`config.mk`:
```
export PLATFORM = asap7
export DESIGN_NAME = bm_det_sched
export DESIGN_NICKNAME = d
export VERILOG_FILES = /design/src/rtl/bm_pkg.sv /design/src/rtl/bm_tag_delay.sv /design/src/rtl/bm_det_sched.sv
export SDC_FILE = /design/constraint.sdc
export NUM_CORES = 1
export LEC_CHECK = 0
export ABC_AREA = 1
export ABC_CLOCK_PERIOD_IN_PS = 1185
export BUFFER_PORTS_ARGS = -buffer_cell BUFx2_ASAP7_75t_R
export CORE_MARGIN = 1
export CORE_UTILIZATION = 35
export CORNER = TC
export CTS_CLUSTER_DIAMETER = 40
export DETAILED_ROUTE_END_ITERATION = 7
export GPL_ROUTABILITY_DRIVEN = 1
export PLACE_DENSITY_LB_ADDON = 0.05
export SLEW_MARGIN = 10
export SYNTH_ARGS = -nofsm -noshare
export SYNTH_HDL_FRONTEND = slang
export SYNTH_SLANG_ARGS = --single-unit
export TNS_END_PERCENT = 10
```
`constraint.sdc`:
```
# times in ps, capacitances in fF
create_clock -name clk -period 1185 [get_ports clk]
set_input_delay 59.25 -clock clk [delete_from_list [all_inputs] [get_ports clk]]
set_output_delay 59.25 -clock clk [all_outputs]
set_load 0.5 [all_outputs]
```
`src/rtl/bm_pkg.sv`:
```
// Shared definitions for the block-matching SAD min/second-min detector path.
package bm_pkg;

    // Detector pipeline depth; the detector itself is built against this value.
    localparam int BM_DET_LAT = 6;
    localparam int BM_COL_W   = 11;
    localparam int BM_ROW_W   = 10;

    typedef enum logic [2:0] {
        ST_IDLE  = 3'd0,
        ST_RUN   = 3'd1,
        ST_GAP   = 3'd2,
        ST_DRAIN = 3'd3,
        ST_DONE  = 3'd4
    } state_t;

    // Tag that travels alongside each issued SAD vector.
    typedef struct packed {
        logic valid;
        logic sof;
        logic eof;
        logic sol;
        logic eol;
    } tag_t;

    localparam int TAG_W = $bits(tag_t);

endpackage

```
`src/rtl/bm_tag_delay.sv`:
```
// Fixed-depth delay line for the issue tag, matching the detector latency.
module bm_tag_delay
    import bm_pkg::*;
#(
    parameter int DEPTH = BM_DET_LAT
) (
    input  logic             clk,
    input  logic             rst,
    input  logic [TAG_W-1:0] tag_in,
    output logic [TAG_W-1:0] tag_out,
    output logic             any_vld
);

    logic [DEPTH-1:0][TAG_W-1:0] pipe;

    // Shift one stage per cycle; reset flushes everything in flight.
    always_ff @(posedge clk) begin
        if (rst) begin
            pipe <= '0;
        end else begin
            pipe[0] <= tag_in;
            for (int i = 1; i < DEPTH; i++) pipe[i] <= pipe[i-1];
        end
    end

    // Any valid still in flight (valid is the tag MSB).
    always_comb begin
        any_vld = 1'b0;
        for (int i = 0; i < DEPTH; i++) any_vld = any_vld | pipe[i][TAG_W-1];
    end

    assign tag_out = pipe[DEPTH-1];

endmodule

```
`src/rtl/bm_det_sched.sv`:
```
// Issue scheduler feeding the SAD min/second-min detector: gates SAD vectors
// column by column, throttles on downstream FIFO credits, and regenerates
// row/frame markers aligned with the detector's valid-out.
module bm_det_sched
    import bm_pkg::*;
#(
    parameter int COL_W      = BM_COL_W,
    parameter int ROW_W      = BM_ROW_W,
    parameter int DET_LAT    = BM_DET_LAT,
    parameter int FIFO_DEPTH = 16,
    parameter int CRD_W      = 5
) (
    input  logic             clk,
    input  logic             rst,
    input  logic             start,
    input  logic             abort,
    input  logic [COL_W-1:0] cfg_width,
    input  logic [ROW_W-1:0] cfg_height,
    input  logic [3:0]       cfg_gap,
    input  logic             s_valid,
    output logic             s_ready,
    output logic             det_vin,
    input  logic             det_vout,
    input  logic             fifo_pop,
    output logic             o_sof,
    output logic             o_eof,
    output logic             o_sol,
    output logic             o_eol,
    output logic             busy,
    output logic             done,
    output logic             err_sync,
    output logic             err_credit
);

    localparam logic [CRD_W-1:0] CRD_FULL = CRD_W'(FIFO_DEPTH);

    state_t           state, state_nxt;
    logic [COL_W-1:0] col, width_q;
    logic [ROW_W-1:0] row, height_q;
    logic [3:0]       gap_q, gap_cnt;
    logic [CRD_W-1:0] credits;
    logic             issue, last_col, last_row, any_vld, clr_err;
    tag_t             tag_in, tail;
    logic [TAG_W-1:0] tail_bits;

    assign s_ready  = (state == ST_RUN) && (credits != '0);
    assign issue    = s_valid & s_ready;
    assign det_vin  = issue;
    assign last_col = (col == width_q - COL_W'(1));
    assign last_row = (row == height_q - ROW_W'(1));
    assign clr_err  = (state == ST_IDLE) && start;
    assign busy     = (state != ST_IDLE);

    // State register.
    always_ff @(posedge clk) begin
        if (rst) state <= ST_IDLE;
        else     state <= state_nxt;
    end

    // Next-state logic and the done pulse.
    always_comb begin
        state_nxt = state;
        done      = 1'b0;
        case (state)
            ST_IDLE: begin
                if (start)
                    state_nxt = (cfg_width == '0 || cfg_height == '0) ? ST_DONE : ST_RUN;
            end
            ST_RUN: begin
                // Abort still lets this cycle's issue through.
                if (abort || (issue && last_col && last_row)) state_nxt = ST_DRAIN;
                else if (issue && last_col)                  state_nxt = (gap_q != '0) ? ST_GAP : ST_RUN;
            end
            ST_GAP: begin
                if (abort)                state_nxt = ST_DRAIN;
                else if (gap_cnt == 4'd1) state_nxt = ST_RUN;
            end
            ST_DRAIN: begin
                if (!any_vld) state_nxt = ST_DONE;
            end
            ST_DONE: begin
                done      = 1'b1;
                state_nxt = ST_IDLE;
            end
            default: state_nxt = ST_IDLE;
        endcase
    end

    // Config latch, column/row position, gap timer, credits and sticky errors.
    always_ff @(posedge clk) begin
        if (rst) begin
            width_q    <= '0;
            height_q   <= '0;
            gap_q      <= '0;
            col        <= '0;
            row        <= '0;
            gap_cnt    <= '0;
            credits    <= CRD_FULL;
            err_sync   <= 1'b0;
            err_credit <= 1'b0;
        end else begin
            if (clr_err) begin
                width_q  <= cfg_width;
                height_q <= cfg_height;
                gap_q    <= cfg_gap;
                col      <= '0;
                row      <= '0;
            end else if (issue) begin
                if (last_col) begin
                    col <= '0;
                    if (!last_row) row <= row + ROW_W'(1);
                end else begin
                    col <= col + COL_W'(1);
                end
            end

            if (issue && last_col && !last_row) gap_cnt <= gap_q;
            else if (state == ST_GAP)           gap_cnt <= gap_cnt - 4'd1;

            // A pop with a simultaneous issue is a net zero, never an overflow.
            case ({issue, fifo_pop})
                2'b10:   credits <= credits - CRD_W'(1);
                2'b01:   if (credits != CRD_FULL) credits <= credits + CRD_W'(1);
                default: credits <= credits;
            endcase

            err_credit <= (err_credit & ~clr_err) | (fifo_pop & ~issue & (credits == CRD_FULL));
            err_sync   <= (err_sync & ~clr_err) | (det_vout != tail.valid);
        end
    end

    // Tag captured at issue; zero on idle cycles so the tail valid mirrors det_vout.
    always_comb begin
        tag_in = '0;
        if (issue) begin
            tag_in.valid = 1'b1;
            tag_in.sof   = (col == '0) && (row == '0);
            tag_in.eof   = last_col && last_row;
            tag_in.sol   = (col == '0);
            tag_in.eol   = last_col;
        end
    end

    bm_tag_delay #(.DEPTH(DET_LAT)) u_tag_delay (
        .clk     (clk),
        .rst     (rst),
        .tag_in  (tag_in),
        .tag_out (tail_bits),
        .any_vld (any_vld)
    );

    assign tail  = tag_t'(tail_bits);
    assign o_sof = tail.valid & tail.sof;
    assign o_eof = tail.valid & tail.eof;
    assign o_sol = tail.valid & tail.sol;
    assign o_eol = tail.valid & tail.eol;

endmodule
```
# Word-level counts from Yosys, hierarchy flattened
# Cells that the tools add are included.
totals:
  input_bits: 32
  register_bits: 90
  output_inout_bits: 10
classes:
  eq_ne: 17
  n_reduce_logical: 25
  n_addsub: 7
  muxes: 16
  bitwise: 19
op_table:
  columns: ["operator", "count"]
  rows:
  - ["11-bit zero test", 2]
  - ["3-bit two-way mux", 7]
  - ["10-bit zero test", 2]
  - ["3-bit case mux with 4 select lines", 1]
  - ["11-bit by 1-bit adder with 11-bit output (second input constant)", 1]
  - ["11-bit == test", 1]
  - ["11-bit two-way mux", 1]
  - ["11-bit by 1-bit subtractor with 11-bit output (second input constant)", 1]
  - ["10-bit by 1-bit adder with 10-bit output (second input constant)", 1]
  - ["10-bit == test", 1]
  - ["5-bit two-way mux", 2]
  - ["5-bit case mux with 2 select lines", 1]
  - ["10-bit by 1-bit subtractor with 10-bit output (second input constant)", 1]
  - ["1-bit AND", 9]
  - ["4-bit two-way mux", 2]
  - ["1-bit logical AND", 7]
  - ["1-bit bitwise OR", 7]
  - ["3-bit by 2-bit == test with 1-bit output (second input constant)", 2]
  - ["2-bit inequality test (second input constant)", 3]
  - ["5-bit by 1-bit adder with 5-bit output (second input constant)", 1]
  - ["5-bit == test (second input constant)", 1]
  - ["5-bit inequality test (second input constant)", 1]
  - ["5-bit nonzero test", 1]
  - ["5-bit by 1-bit subtractor with 5-bit output (second input constant)", 1]
  - ["22 further kinds", 27]

# Logic depth before layout (Yosys ltp)
# Gate-level depths: netlist of run 1.
depth:
  ltp_word: 8
  mapped_depth: 15
  ltp_nobuf: 13

# Hierarchy
# A second synthesis of run 1 with hierarchy kept.
hier_totals:
  hier_cells: 614
  hier_area_um2: 79.665
by_module_without_submodules:
  columns: ["mod", "instances", "area_each_um2", "cells_each"]
  rows:
  - ["bm_det_sched", 1, 66.616, 531]
  - ["bm_tag_delay", 1, 13.049, 83]

# Worst setup path before layout of run 1
# Ideal clock, no wire load.
synth_path:
  path_type: "reg-to-reg"
  from: "reg credits[2]"
  to: "reg credits[3]"
  slack_ps: 760.3
  setup_time_ps: 20.3
  arrival_time_ps: 404.3
  t_required_ps: 1164.7
  path_stages_with_launch: 15
  synth_period_minus_slack_ps: 424.7
  cell_sequence: "DFFHQNx1 AND2x4 NAND3x1 OA21x2 BUFx4f NAND2x2 NAND2x1 INVx1 FAx1 INVx1 FAx1 NOR2x1 AO21x1 NAND3x1 AND3x1"
synth_between:
  elab_chain_len: 6
  word_cells_on_any_way: 13
  classes_between: "2 x add/sub; 4 x eq/ne; 2 x mux; 1 x bitwise; 4 x reduce/logical"
synth_rtl:
  columns: ["item", "line_no", "source"]
  rows:
  - ["from (decl)", "bm_det_sched.sv:41", "logic [CRD_W-1:0] credits;"]
  - ["from (signal assigned)", "bm_det_sched.sv:122", "2'b10: credits <= credits - CRD_W'(1);"]
  - ["from (signal assigned)", "bm_det_sched.sv:123", "2'b01: if (credits != CRD_FULL) credits <= credits + CRD_W'(1);"]
  - ["from (signal assigned)", "bm_det_sched.sv:124", "default: credits <= credits;"]
  - ["5-bit nonzero test (*)", "bm_det_sched.sv:46", "assign s_ready = (state == ST_RUN) && (credits != '0);"]
  - ["1-bit logical AND (*)", "bm_det_sched.sv:46", null]
  - ["net s_ready", "bm_det_sched.sv:21", "output logic s_ready,"]
  - ["1-bit AND (*)", "bm_det_sched.sv:47", "assign issue = s_valid & s_ready;"]
  - ["2-bit by 1-bit == test with 1-bit output / 2-bit == test (equally long branches)", "bm_det_sched.sv:121", "case ({issue, fifo_pop})"]
  - ["2-bit inequality test (no line) / 2-bit nonzero test (equally long branches)", null, null]
  - ["2-bit AND reduction (no line)", null, null]
# Mark *: on every way through the listed nets, which the timed path passes. The rest lies on a longest branch. The select of a mux whose other input is x is not followed.
# A chain may end at the register's enable or synchronous reset.

# Worst setup path in the final report of run 1
layout_path:
  from: "reg credits[2]"
  to: "reg credits[3]"
layout_between:
  elab_chain_len: 6
  word_cells_on_any_way: 13
  classes_between: "2 x add/sub; 4 x eq/ne; 2 x mux; 1 x bitwise; 4 x reduce/logical"
layout_rtl:
  columns: ["item"]
  rows:
  - ["parallel branches: the longest is 6 deep, another holds 5-bit by 1-bit adder with 5-bit output"]
# Parallel ways; which one is timed is not known. The select of a mux whose other input is x is not followed.

==> results of run 1 <==
==> path summary, 6_finish.rpt <==
check                                       start                                 to  slack (ps)  depth (start not counted)
setup / recovery          credits[2]$_SDFFE_PP0P_            credits[3]$_SDFFE_PP0P_         747                         13
hold / removal                      cfg_height[5]           height_q[5]$_SDFFE_PP0P_          10                          2
setup reg to reg          credits[2]$_SDFFE_PP0P_            credits[3]$_SDFFE_PP0P_         747                         13
hold reg to reg   u_tag_delay.pipe[23]$_SDFF_PP0_  u_tag_delay.tag_out[3]$_SDFF_PP0_          43                          1
==> layout by cell type, fill, tap and decap left out, types with 13 or more instances in the layout <==
cell type,Yosys,final
DFFHQNx1,90,90
NOR2x1,76,76
INVx1,55,55
NAND2x1,50,50
OA21x2,44,44
BUFx2,21,41
XOR2x2,28,28
AOI21x1,28,28
AND2x2,19,19
AND3x1,16,16
AO21x1,13,13
==> metal layers <==
| metal | wire length (um) | share of wire, % | up-vias | track usage (%) |
|---|---|---|---|---|
| M3 | 613 | 49 | 100 | 11.5 |
| M4 | 42 | 3.4 | 40 | 1.46 |
| M2 | 546 | 44 | 2367 | 13.2 |
| M6 | 0 | 0 | 0 | 0 |
| M7 | 0 | 0 | - | 0 |
| M5 | 46 | 3.7 | 0 | 2.24 |
| M1 | - | - | 1831 | - |
==> through the flow <==
stage                     setup WS (ps)  power, mW  hold slack [ps]  utilization, %
after global placement              756      0.291             49.0            37.6
final                               747      0.351             10.0            38.8
after detailed placement            744      0.292             49.1            37.6
after floorplan                     760      0.279             48.9               -
after CTS                           746      0.354             8.34            38.8
after global routing                725      0.365             4.85            38.8
==> state kept, by name (all words and copies together) (netlist names) <==
signal               flops
width_q                 11
state                    3
row                     10
height_q                10
err_sync                 1
u_tag_delay.pipe        25
gap_q                    4
err_credit               1
gap_cnt                  4
u_tag_delay.tag_out      5
credits                  5
col                     11
==> cells by family (layout without fill, tap and decap cells) <==
group / Yosys count / in the layout / share of synthesized area, %
flip-flops: 90 / 90 / 35.4
adder cells (fa/ha/maj): 2 / 2 / 0.551
AO/OA/AOI/OAI: 115 / 115 / 16.9
buffers and inverters: 86 / 117 / 7.01
XOR/XNOR: 42 / 42 / 9.13
AND/OR/NAND/NOR: 221 / 221 / 30.9
==> where the power goes <==
part | switching (mW) | total, mW | internal (mW)
Clock | 0.0383 | 0.0648 | 0.0264
Sequential | 0.0168 | 0.129 | 0.112
Combinational | 0.0877 | 0.157 | 0.0697
Total | 0.143 | 0.351 | 0.208
==> final cells by class <==
cell class              instances  area, um^2
well taps                     106        3.09
clock inverters                 6        1.15
inverters                      58        2.64
multi-input cells             380        42.6
clock buffers                  10        1.36
flip-flops and latches         90        26.2
fillers                      1002         127
repair buffers                 43        3.16
==> critical path, cell delays in order (launching register included) <==
cell      delay [ps]
DFFHQNx1          77
AND2x4            33
NAND3x1           17
OA21x2            35
NAND2x2           22
NAND2x1           29
INVx1             32
FAx1              36
INVx1             23
FAx1              33
NOR2x1            19
AO21x1            30
NAND3x1           15
AND3x1            26
==> summary.md, run 1 <==
| Metric | Value |
|---|---|
| Routability Congestion | 0.532 |
| DR vias | 4338 |
| Post-CTS sizing | 0 |
| Crit path capture type | flop |
| First-pass GRT wire length | 2080 um |
| Syn_nets | 590 |
| DRC | 0 |
| Drt wl/cell | 1.80 um |
| Final HPWL DP | 957 um |
| Min cycle time layout | 438 ps |
| Total CTS buffers | 9 |
| Most frequent cell after synthesis | DFFHQNx1 |
| Max-cap violations | 0 |
| Nets | 616 |
| Fraction of layout cells with a size suffix above 1 | 34.4% |
| Antenna viol nets, final | 0 |
| Peak VDD IR | 0.000960 V |
| Final clock period utilization by the worst path | 37.0% |
| 1st-iter DRT viols | 90 |
| Clock root buffer master | BUFx4 |
| I/O Buffers | 41 |
| Synthesized cell area | 74.1 um^2 |
| Synth area leaders | DFFHQNx1 (35%), NOR2x1 (9.0%), OA21x2 (6.1%), XOR2x2 (6.1%), NAND2x1 (5.9%) |
| Die area | 274 um^2 |
| Core Region | 207 um^2 |
| FFs w/ async S/R, synth | 0% |
| TritonRoute pass-1 iters | 3 |
| Setup repair bufs after CTS | 0 |
| Placed insts | 677 |
| Sink Count | 90 |
| Leak Pwr | 66.6 nW |
| Final setup vio count | 0 |
| Post-synth top area share | 35.4% |
| # IOs | 42 |
| Die X | 16.5 um |
| Fmax | 2.28 GHz |
| Total GRT Usage | 5.82% |
| Crit path required time | 1244 ps |
| Total wire length | 1250 um |
| Syn Area/Cell | 0.133 um^2 |
| H-tree level count | 3 |
| Critical path startpoint category | flop |
| Max_slew headroom | 31.3% |
| Arr. time, crit path | 497 ps |
| Synthesis-to-finish area growth | 8.39% |
| Actual slew at the worst max-slew pin | 220 ps |
| Post-synth top cells | DFFHQNx1 (90), NOR2x1 (76), INVx1 (55), NAND2x1 (50), OA21x2 (44) |
| Largest net degree at the start of global routing | 35 |
| Clk Latency, worst-skew pair | 68 ps |
| Synth warn | 1 |
| #FFs+latches synth | 90 |
| Final max-slew violation count | 0 |
| Outcome | completed |
| Initial core utilization | 35.8% |
| Final instance area | 80.3 um^2 |
| Final non-filler cell total | 693 |
| Fin Setup TNS | 0 ps |
| Clk_skew | 5.71 ps |
| Antenna diodes | 0 |
| # rows | 53 |
| Largest area contributor in the netlist | DFFHQNx1 |
| Vias in the first global route | 4373 |
| Prevailing post-synth register cell | DFFHQNx1 |
| # hold bufs at CTS | 0 |
| CTS tree | done |
| Crit Path Class | flop to flop |
| Distinct cells, synth | 40 |
| Clk buf depth | 2 |
| Cell Area, Placed | 77.8 um^2 |
| Cells after Synth | 556 |
| Register area share after synthesis | 35.4% |
| Worst-path maximum fanout | 6 |
| Unrepaired setup endpoints after global routing | no |
| Vias per cell | 6.26 |
| Final Hold Viols | 0 |
| PD cells | 4370 nW/um^2 |
| Worst Hold Class | input pin to flop |
| Clock slew at reported path FFs | 33 ps |
| Die Y | 16.5 um |
| Total gr overflow | 0 |
Note: power is estimated with default switching activity, not from simulation.
==> run 2, diff against run 1 <==
ABC_CLOCK_PERIOD_IN_PS = 430   (was 1185)
clock period = 430 ps   (was 1185 ps; I/O delays follow)
==> run 2 against run 1 <==
Hold slack lost 4.1 ps; routed wire length grew 3.8%; first-iteration DRC count shrank 48%; critical path type unchanged; largest power group unchanged.
==> summary.md, run 2 (same netlist as run 1, synthesis figures left out) <==
| Metric | Value |
|---|---|
| Reg-to-reg critical path endpoint | credits[3]$_SDFFE_PP0P_ |
| Initial core utilization | 35.8% (unchanged) |
| Nets | 677 (+9.9%) |
| Worst Hold End | gap_q[0]$_SDFFE_PP0P_ |
| Final HPWL DP | 977 um (+2.2%) |
| Critical path cell sequence | INVx1 -> AND3x2 -> OA21x2 -> NAND2x2 -> NAND2x1 -> INVx1 -> FAx1 -> INVx1 -> FAx1 -> NOR2x1 -> AO21x1 -> NAND3x1 -> AND3x1 |
| # IOs | 42 (unchanged) |
| Max reg flops | 25 (unchanged) |
| Final non-filler cell total | 754 (+8.8%) |
| Clk buf depth | 2 (unchanged) |
| Worst reg-to-reg path cell count | 13 (unchanged) |
| Clk_skew | 5.77 ps (+0.0657 ps) |
| Arr. time, crit path | 462 ps (-35 ps) |
| Placed insts | 685 (+1.2%) |
| H-tree level count | 3 (unchanged) |
| Crit path required time | 486 ps (-758 ps) |
| Setup repair bufs after CTS | 0 (unchanged) |
| P_sw | 398 uW (+180%) |
| Clock Power Share | 19.7% (+1.2 points) |
| Max-cap violations | 0 (unchanged) |
| Crit Path Class | flop to flop |
| Critical path startpoint category | flop |
| TritonRoute pass-1 iters | 3 (unchanged) |
| Max_slew headroom | 34.1% (+2.8 points) |
| Hold depth | 4 (+2) |
| Largest registers | u_tag_delay.pipe (25), col (11), width_q (11) |
| Cell Area, Placed | 78.5 um^2 (+0.97%) |
| Die Y | 16.5 um (unchanged) |
| Leak Pwr | 71.9 nW (+8.0%) |
| Total wire length | 1300 um (+3.8%) |
| Reg-to-reg critical path startpoint | state[0]$_SDFFE_PP0P_ |
| Worst-path maximum fanout | 4 (-2) |
| Synthesis-to-finish area growth | 15.7% |
| Worst Hold Class | input pin to flop |
| Dpl ws | 25.2 ps (-719 ps) |
| Switching Fraction | 39.5% (-1.2 points) |
| P_int | 608 uW (+190%) |
| Final Hold Viols | 0 (unchanged) |
| DRC | 0 (unchanged) |
| HP Start | cfg_gap[0] |
| Vias in the first global route | 4660 (+6.6%) |
| Routability Congestion | 0.531 (-0.17%) |
| Vias per cell | 5.95 (-4.9%) |
| Fraction of layout cells with a size suffix above 1 | 40.6% (+6.2 points) |
| Final instance area | 85.7 um^2 (+6.7%) |
| Worst setup margin | 24.1 ps (-723 ps) |
| Die X | 16.5 um (unchanged) |
| Final max-slew violation count | 0 (unchanged) |
| I/O Buffers | 41 (unchanged) |
| Commonest cells after routing, fill and taps aside | BUFx2 (94), DFFHQNx1 (90), NOR2x1 (76) |
| Unrepaired setup endpoints after global routing | no |
| Total GRT Usage | 6.05% (+0.23 points) |
| Fin Setup TNS | 0 ps (unchanged) |
| Largest Register | u_tag_delay.pipe |
| PD cells | 11700 nW/um^2 (+170%) |
| Antenna viol nets, final | 0 (unchanged) |
| First-pass GRT wire length | 2160 um (+3.9%) |
| 1st-iter DRT viols | 47 (-48%) |
| Peak VDD IR | 0.00248 V (+160%) |
| Actual slew at the worst max-slew pin | 211 ps (-9.05 ps) |
| Outcome | completed |
| Clock slew at reported path FFs | 32 ps (about the same) |
| Core Region | 207 um^2 (unchanged) |
| Total CTS buffers | 9 (unchanged) |
| # rows | 53 (unchanged) |
| Drt wl/cell | 1.72 um (-4.6%) |
| Final clock period utilization by the worst path | 94.4% (+57 points) |
| Setup slack, reg-to-reg | 24 ps (-723 ps) |
| Clock root buffer master | BUFx4 |
| Combinational share of power | 45.7% (+0.8 points) |
| Slowest stage delay, CP | 67 ps (-10 ps) |
| Fmax | 2.46 GHz (+7.9%) |
| Total gr overflow | 0 (unchanged) |
| Sink Count | 90 (unchanged) |
| Die area | 274 um^2 (unchanged) |
| Largest net degree at the start of global routing | 33 (-5.7%) |
| Critical Path Slowest Stage Cell | DFFHQNx1 |
| Commonest non-fill, non-tap cell in the layout | BUFx2 |
| Min cycle time layout | 406 ps (-32.0 ps) |
| Hold WS | 5.93 ps (-4.09 ps) |
| Clk Latency, worst-skew pair | 69 ps (about the same) |
| Most used cell, CP | INVx1 |
| Crit path capture type | flop |
| Sequential power share | 34.6% (-2.1 points) |
| DR vias | 4488 (+3.5%) |
| Final setup vio count | 0 (unchanged) |
| Antenna diodes | 0 (unchanged) |
| CTS tree | done |
-- run 2: how the worst max path moves through the flow --
stage | from | to | depth (start not counted)
finish | state[0]$_SDFFE_PP0P_ | credits[3]$_SDFFE_PP0P_ | 13
global route | state[0]$_SDFFE_PP0P_ | credits[3]$_SDFFE_PP0P_ | 13
CTS | state[0]$_SDFFE_PP0P_ | credits[3]$_SDFFE_PP0P_ | 13
detailed placement | state[0]$_SDFFE_PP0P_ | credits[3]$_SDFFE_PP0P_ | 13
global placement | state[0]$_SDFFE_PP0P_ | credits[3]$_SDFFE_PP0P_ | 13
floorplan | credits[2]$_SDFFE_PP0P_ | credits[3]$_SDFFE_PP0P_ | 14
-- run 2: repair_timing --
action                                  CTS  global route
resized for setup                         0             0
hold buffers                             53             0
endpoints found under the hold margin    28             0
endpoints found under the setup margin    0             0
-- run 2: power by group through the flow --
| stage | logic (mW) | registers [mW] | clock network (mW) |
|---|---|---|---|
| floorplan | 0.418 | 0.352 | 0 |
| global placement | 0.454 | 0.360 | 0 |
| detailed placement | 0.455 | 0.360 | 0 |
| CTS | 0.465 | 0.349 | 0.203 |
| global route | 0.486 | 0.351 | 0.210 |
| finish | 0.460 | 0.348 | 0.198 |
-- run 2: worst max-delay path: cells and delay by family, from the launching register on --
| kind | cells | cell delay (ps) |
|---|---|---|
| simple gates | 6 | 130 |
| compound gates | 2 | 61 |
| fa+ha+maj | 2 | 67 |
| flops | 1 | 67 |
| buf+inv | 3 | 68 |
-- run 2: per-stage QoR --
step	power (mW)	utilization (%)
detailed placement	0.815	37.9
global route	1.05	41.4
floorplan	0.770	-
global placement	0.814	37.9
finish	1.01	41.4
CTS	1.02	41.4
-- run 2: final cells by class --
cell class	instances	area, um^2
Clock buffer	11	1.79
Tap cell	106	3.09
Sequential cell	90	26.2
Inverter	58	2.64
Clock inverter	5	1.49
Fill cell	1061	121
Timing Repair Buffer	104	7.79
Multi-Input combinational cell	380	42.6
-- run 2: per-layer routing --
metal  wire length, um  GRT usage, %  vias to the layer above  part of all wire [%]
M7                   0             0                        -                     0
M2                 562          13.4                     2404                    43
M1                   -             -                     1954                     -
M5                  41          1.88                        0                   3.2
M4                  46          1.76                       37                   3.5
M6                   0             0                        0                     0
M3                 645          12.3                       93                    50
==> run 3, diff against run 2 <==
RECOVER_POWER = 50   (was not set)
==> run 3 against run 2 <==
Sequential cell count unchanged; routed wire length is the same; cell count unchanged; global-route usage unchanged; hold slack is essentially flat; die area unchanged; design area down 0.14%; non-clock buffer count unchanged; clock power about the same; sequential power barely moved; critical path type unchanged; highest routed layer unchanged.
==> summary.md, run 3 (same netlist as run 1, synthesis figures left out) <==
| Metric | Value |
|---|---|
| Sink Count | 90 (unchanged) |
| DR vias | 4478 (-0.22%) |
| Total CTS buffers | 9 (unchanged) |
| Die X | 16.5 um (unchanged) |
| Final max-slew violation count | 0 (unchanged) |
| Crit Path Class | flop to flop |
| DRC | 0 (unchanged) |
| # IOs | 42 (unchanged) |
| Synthesis-to-finish area growth | 15.5% |
| Initial core utilization | 35.8% (unchanged) |
| Fmax | 2.47 GHz (about the same) |
| M2 wire length | 561 um (-0.18%) |
| Antenna viol nets, final | 0 (unchanged) |
| Commonest cells after routing, fill and taps aside | BUFx2 (98), DFFHQNx1 (90), NOR2x1 (76) |
| Antenna diodes | 0 (unchanged) |
| Vias per cell | 5.94 (-0.22%) |
| Actual slew at the worst max-slew pin | 211 ps (+0.614 ps) |
| CTS tree | done |
| Core Region | 207 um^2 (unchanged) |
| Final setup vio count | 0 (unchanged) |
| Total gr overflow | 0 (unchanged) |
| Largest Register | u_tag_delay.pipe |
| Largest net degree at the start of global routing | 33 (unchanged) |
| Die area | 274 um^2 (unchanged) |
| Arr. time, crit path | 461 ps (about the same) |
| Final design utilization | 41.3% (-0.056 points) |
| Fraction of layout cells with a size suffix above 1 | 40.6% (unchanged) |
| M4 routed WL | 47 um (+2.2%) |
| DR top layer | M5 |
| PD cells | 11700 nW/um^2 (-0.11%) |
| Clock root buffer master | BUFx4 |
| Fin Setup TNS | 0 ps (unchanged) |
| First-pass GRT wire length | 2160 um (unchanged) |
| Leak Pwr | 71.6 nW (-0.42%) |
| 1st-iter DRT viols | 47 (unchanged) |
| Worst setup margin | 24.5 ps (+0.391 ps) |
| Worst Hold Class | input pin to flop |
| Clk Latency, worst-skew pair | 69 ps (about the same) |
| Peak VDD IR | 0.00247 V (-0.36%) |
| TritonRoute pass-1 iters | 3 (unchanged) |
| Max-cap violations | 0 (unchanged) |
| M3 routed WL | 645 um (unchanged) |
| Unrepaired setup endpoints after global routing | no |
| Die Y | 16.5 um (unchanged) |
| Routability Congestion | 0.531 (unchanged) |
| Final instance area | 85.6 um^2 (-0.14%) |
| Setup slack, reg-to-reg | 24 ps (about the same) |
| Worst-path maximum fanout | 4 (unchanged) |
| I/O Buffers | 41 (unchanged) |
| Clock slew at reported path FFs | 32 ps (about the same) |
| Drt wl/cell | 1.72 um (unchanged) |
| Post-CTS sizing | 0 (unchanged) |
| Commonest non-fill, non-tap cell in the layout | BUFx2 |
| Crit path capture type | flop |
| Outcome | completed |
| Largest registers | u_tag_delay.pipe (25), col (11), width_q (11) |
| Nets | 677 (unchanged) |
| Cell Area, Placed | 78.5 um^2 (unchanged) |
| Min cycle time layout | 406 ps (-0.391 ps) |
| Max_slew headroom | 33.9% (-0.19 points) |
| Crit path required time | 486 ps (about the same) |
| Tot Pwr | 1.00 mW (-0.24%) |
| Max reg flops | 25 (unchanged) |
| Clk buf depth | 2 (unchanged) |
| H-tree level count | 3 (unchanged) |
| # rows | 53 (unchanged) |
| Vias in the first global route | 4660 (unchanged) |
| Total GRT Usage | 6.05% (unchanged) |
| Total wire length | 1300 um (unchanged) |
| Final HPWL DP | 977 um (unchanged) |
| Clk_skew | 5.75 ps (-0.0270 ps) |
| Dpl ws | 25.2 ps (unchanged) |
| Final clock period utilization by the worst path | 94.3% (about the same) |
| Critical path startpoint category | flop |
| Final Hold Viols | 0 (unchanged) |
## run 3: cell count changes in the layout (fill, tap and decap cells not counted)
cell,before,now
BUFx6f,1,0
BUFx3,9,6
BUFx2,94,98
## run 3: timing repair
item / in CTS / in global routing
setup buffers: 0 / 0
endpoints found under the setup margin: 0 / 0
hold buffers: 53 / 0
hold endpoints to repair: 28 / 0
## run 3: layout make-up
type | instances | area [um^2]
Timing Repair Buffer | 104 | 7.67
Sequential cell | 90 | 26.2
Clock buffer | 11 | 1.79
Inverter | 58 | 2.64
Tap cell | 106 | 3.09
Clock inverter | 5 | 1.49
Multi-Input combinational cell | 380 | 42.6
Fill cell | 1061 | 122
## run 3: through the flow
step | instances | hold slack, ps
3_3_place_gp | 685 | 48.9
4_1_cts | 754 | 2.87
3_5_place_dp | 685 | 49.2
2_1_floorplan | 556 | 32.3
6_report | 754 | 5.94
5_1_grt | 754 | 0.249
## run 3: path summary, 6_finish.rpt
| check | cells after the start | to | from |
|---|---|---|---|
| max | 13 | credits[3]$_SDFFE_PP0P_ | state[0]$_SDFFE_PP0P_ |
| min | 4 | gap_q[0]$_SDFFE_PP0P_ | cfg_gap[0] |
| max reg2reg | 13 | credits[3]$_SDFFE_PP0P_ | state[0]$_SDFFE_PP0P_ |
| min reg2reg | 1 | u_tag_delay.pipe[17]$_SDFF_PP0_ | u_tag_delay.pipe[12]$_SDFF_PP0_ |
## run 3: worst max-delay path: stages, from the launching register on
cell,delay [ps]
DFFHQNx1,67
INVx1,15
AND3x2,36
OA21x2,31
NAND2x2,11
NAND2x1,22
INVx1,31
FAx1,34
INVx1,22
FAx1,32
NOR2x1,20
AO21x1,30
NAND3x1,14
AND3x1,26
## run 3: routing by layer
layer | global-route usage, % | vias to the layer above
M1 | - | 1954
M2 | 13.4 | 2394
M3 | 12.3 | 93
M4 | 1.76 | 37
M5 | 1.88 | 0
M6 | 0 | 0
M7 | 0 | -
## run 3: report_power, final
part / switching (mW) / internal (mW) / total [mW]
registers: 0.0397 / 0.308 / 0.348
clock network: 0.104 / 0.0941 / 0.198
logic: 0.254 / 0.204 / 0.458
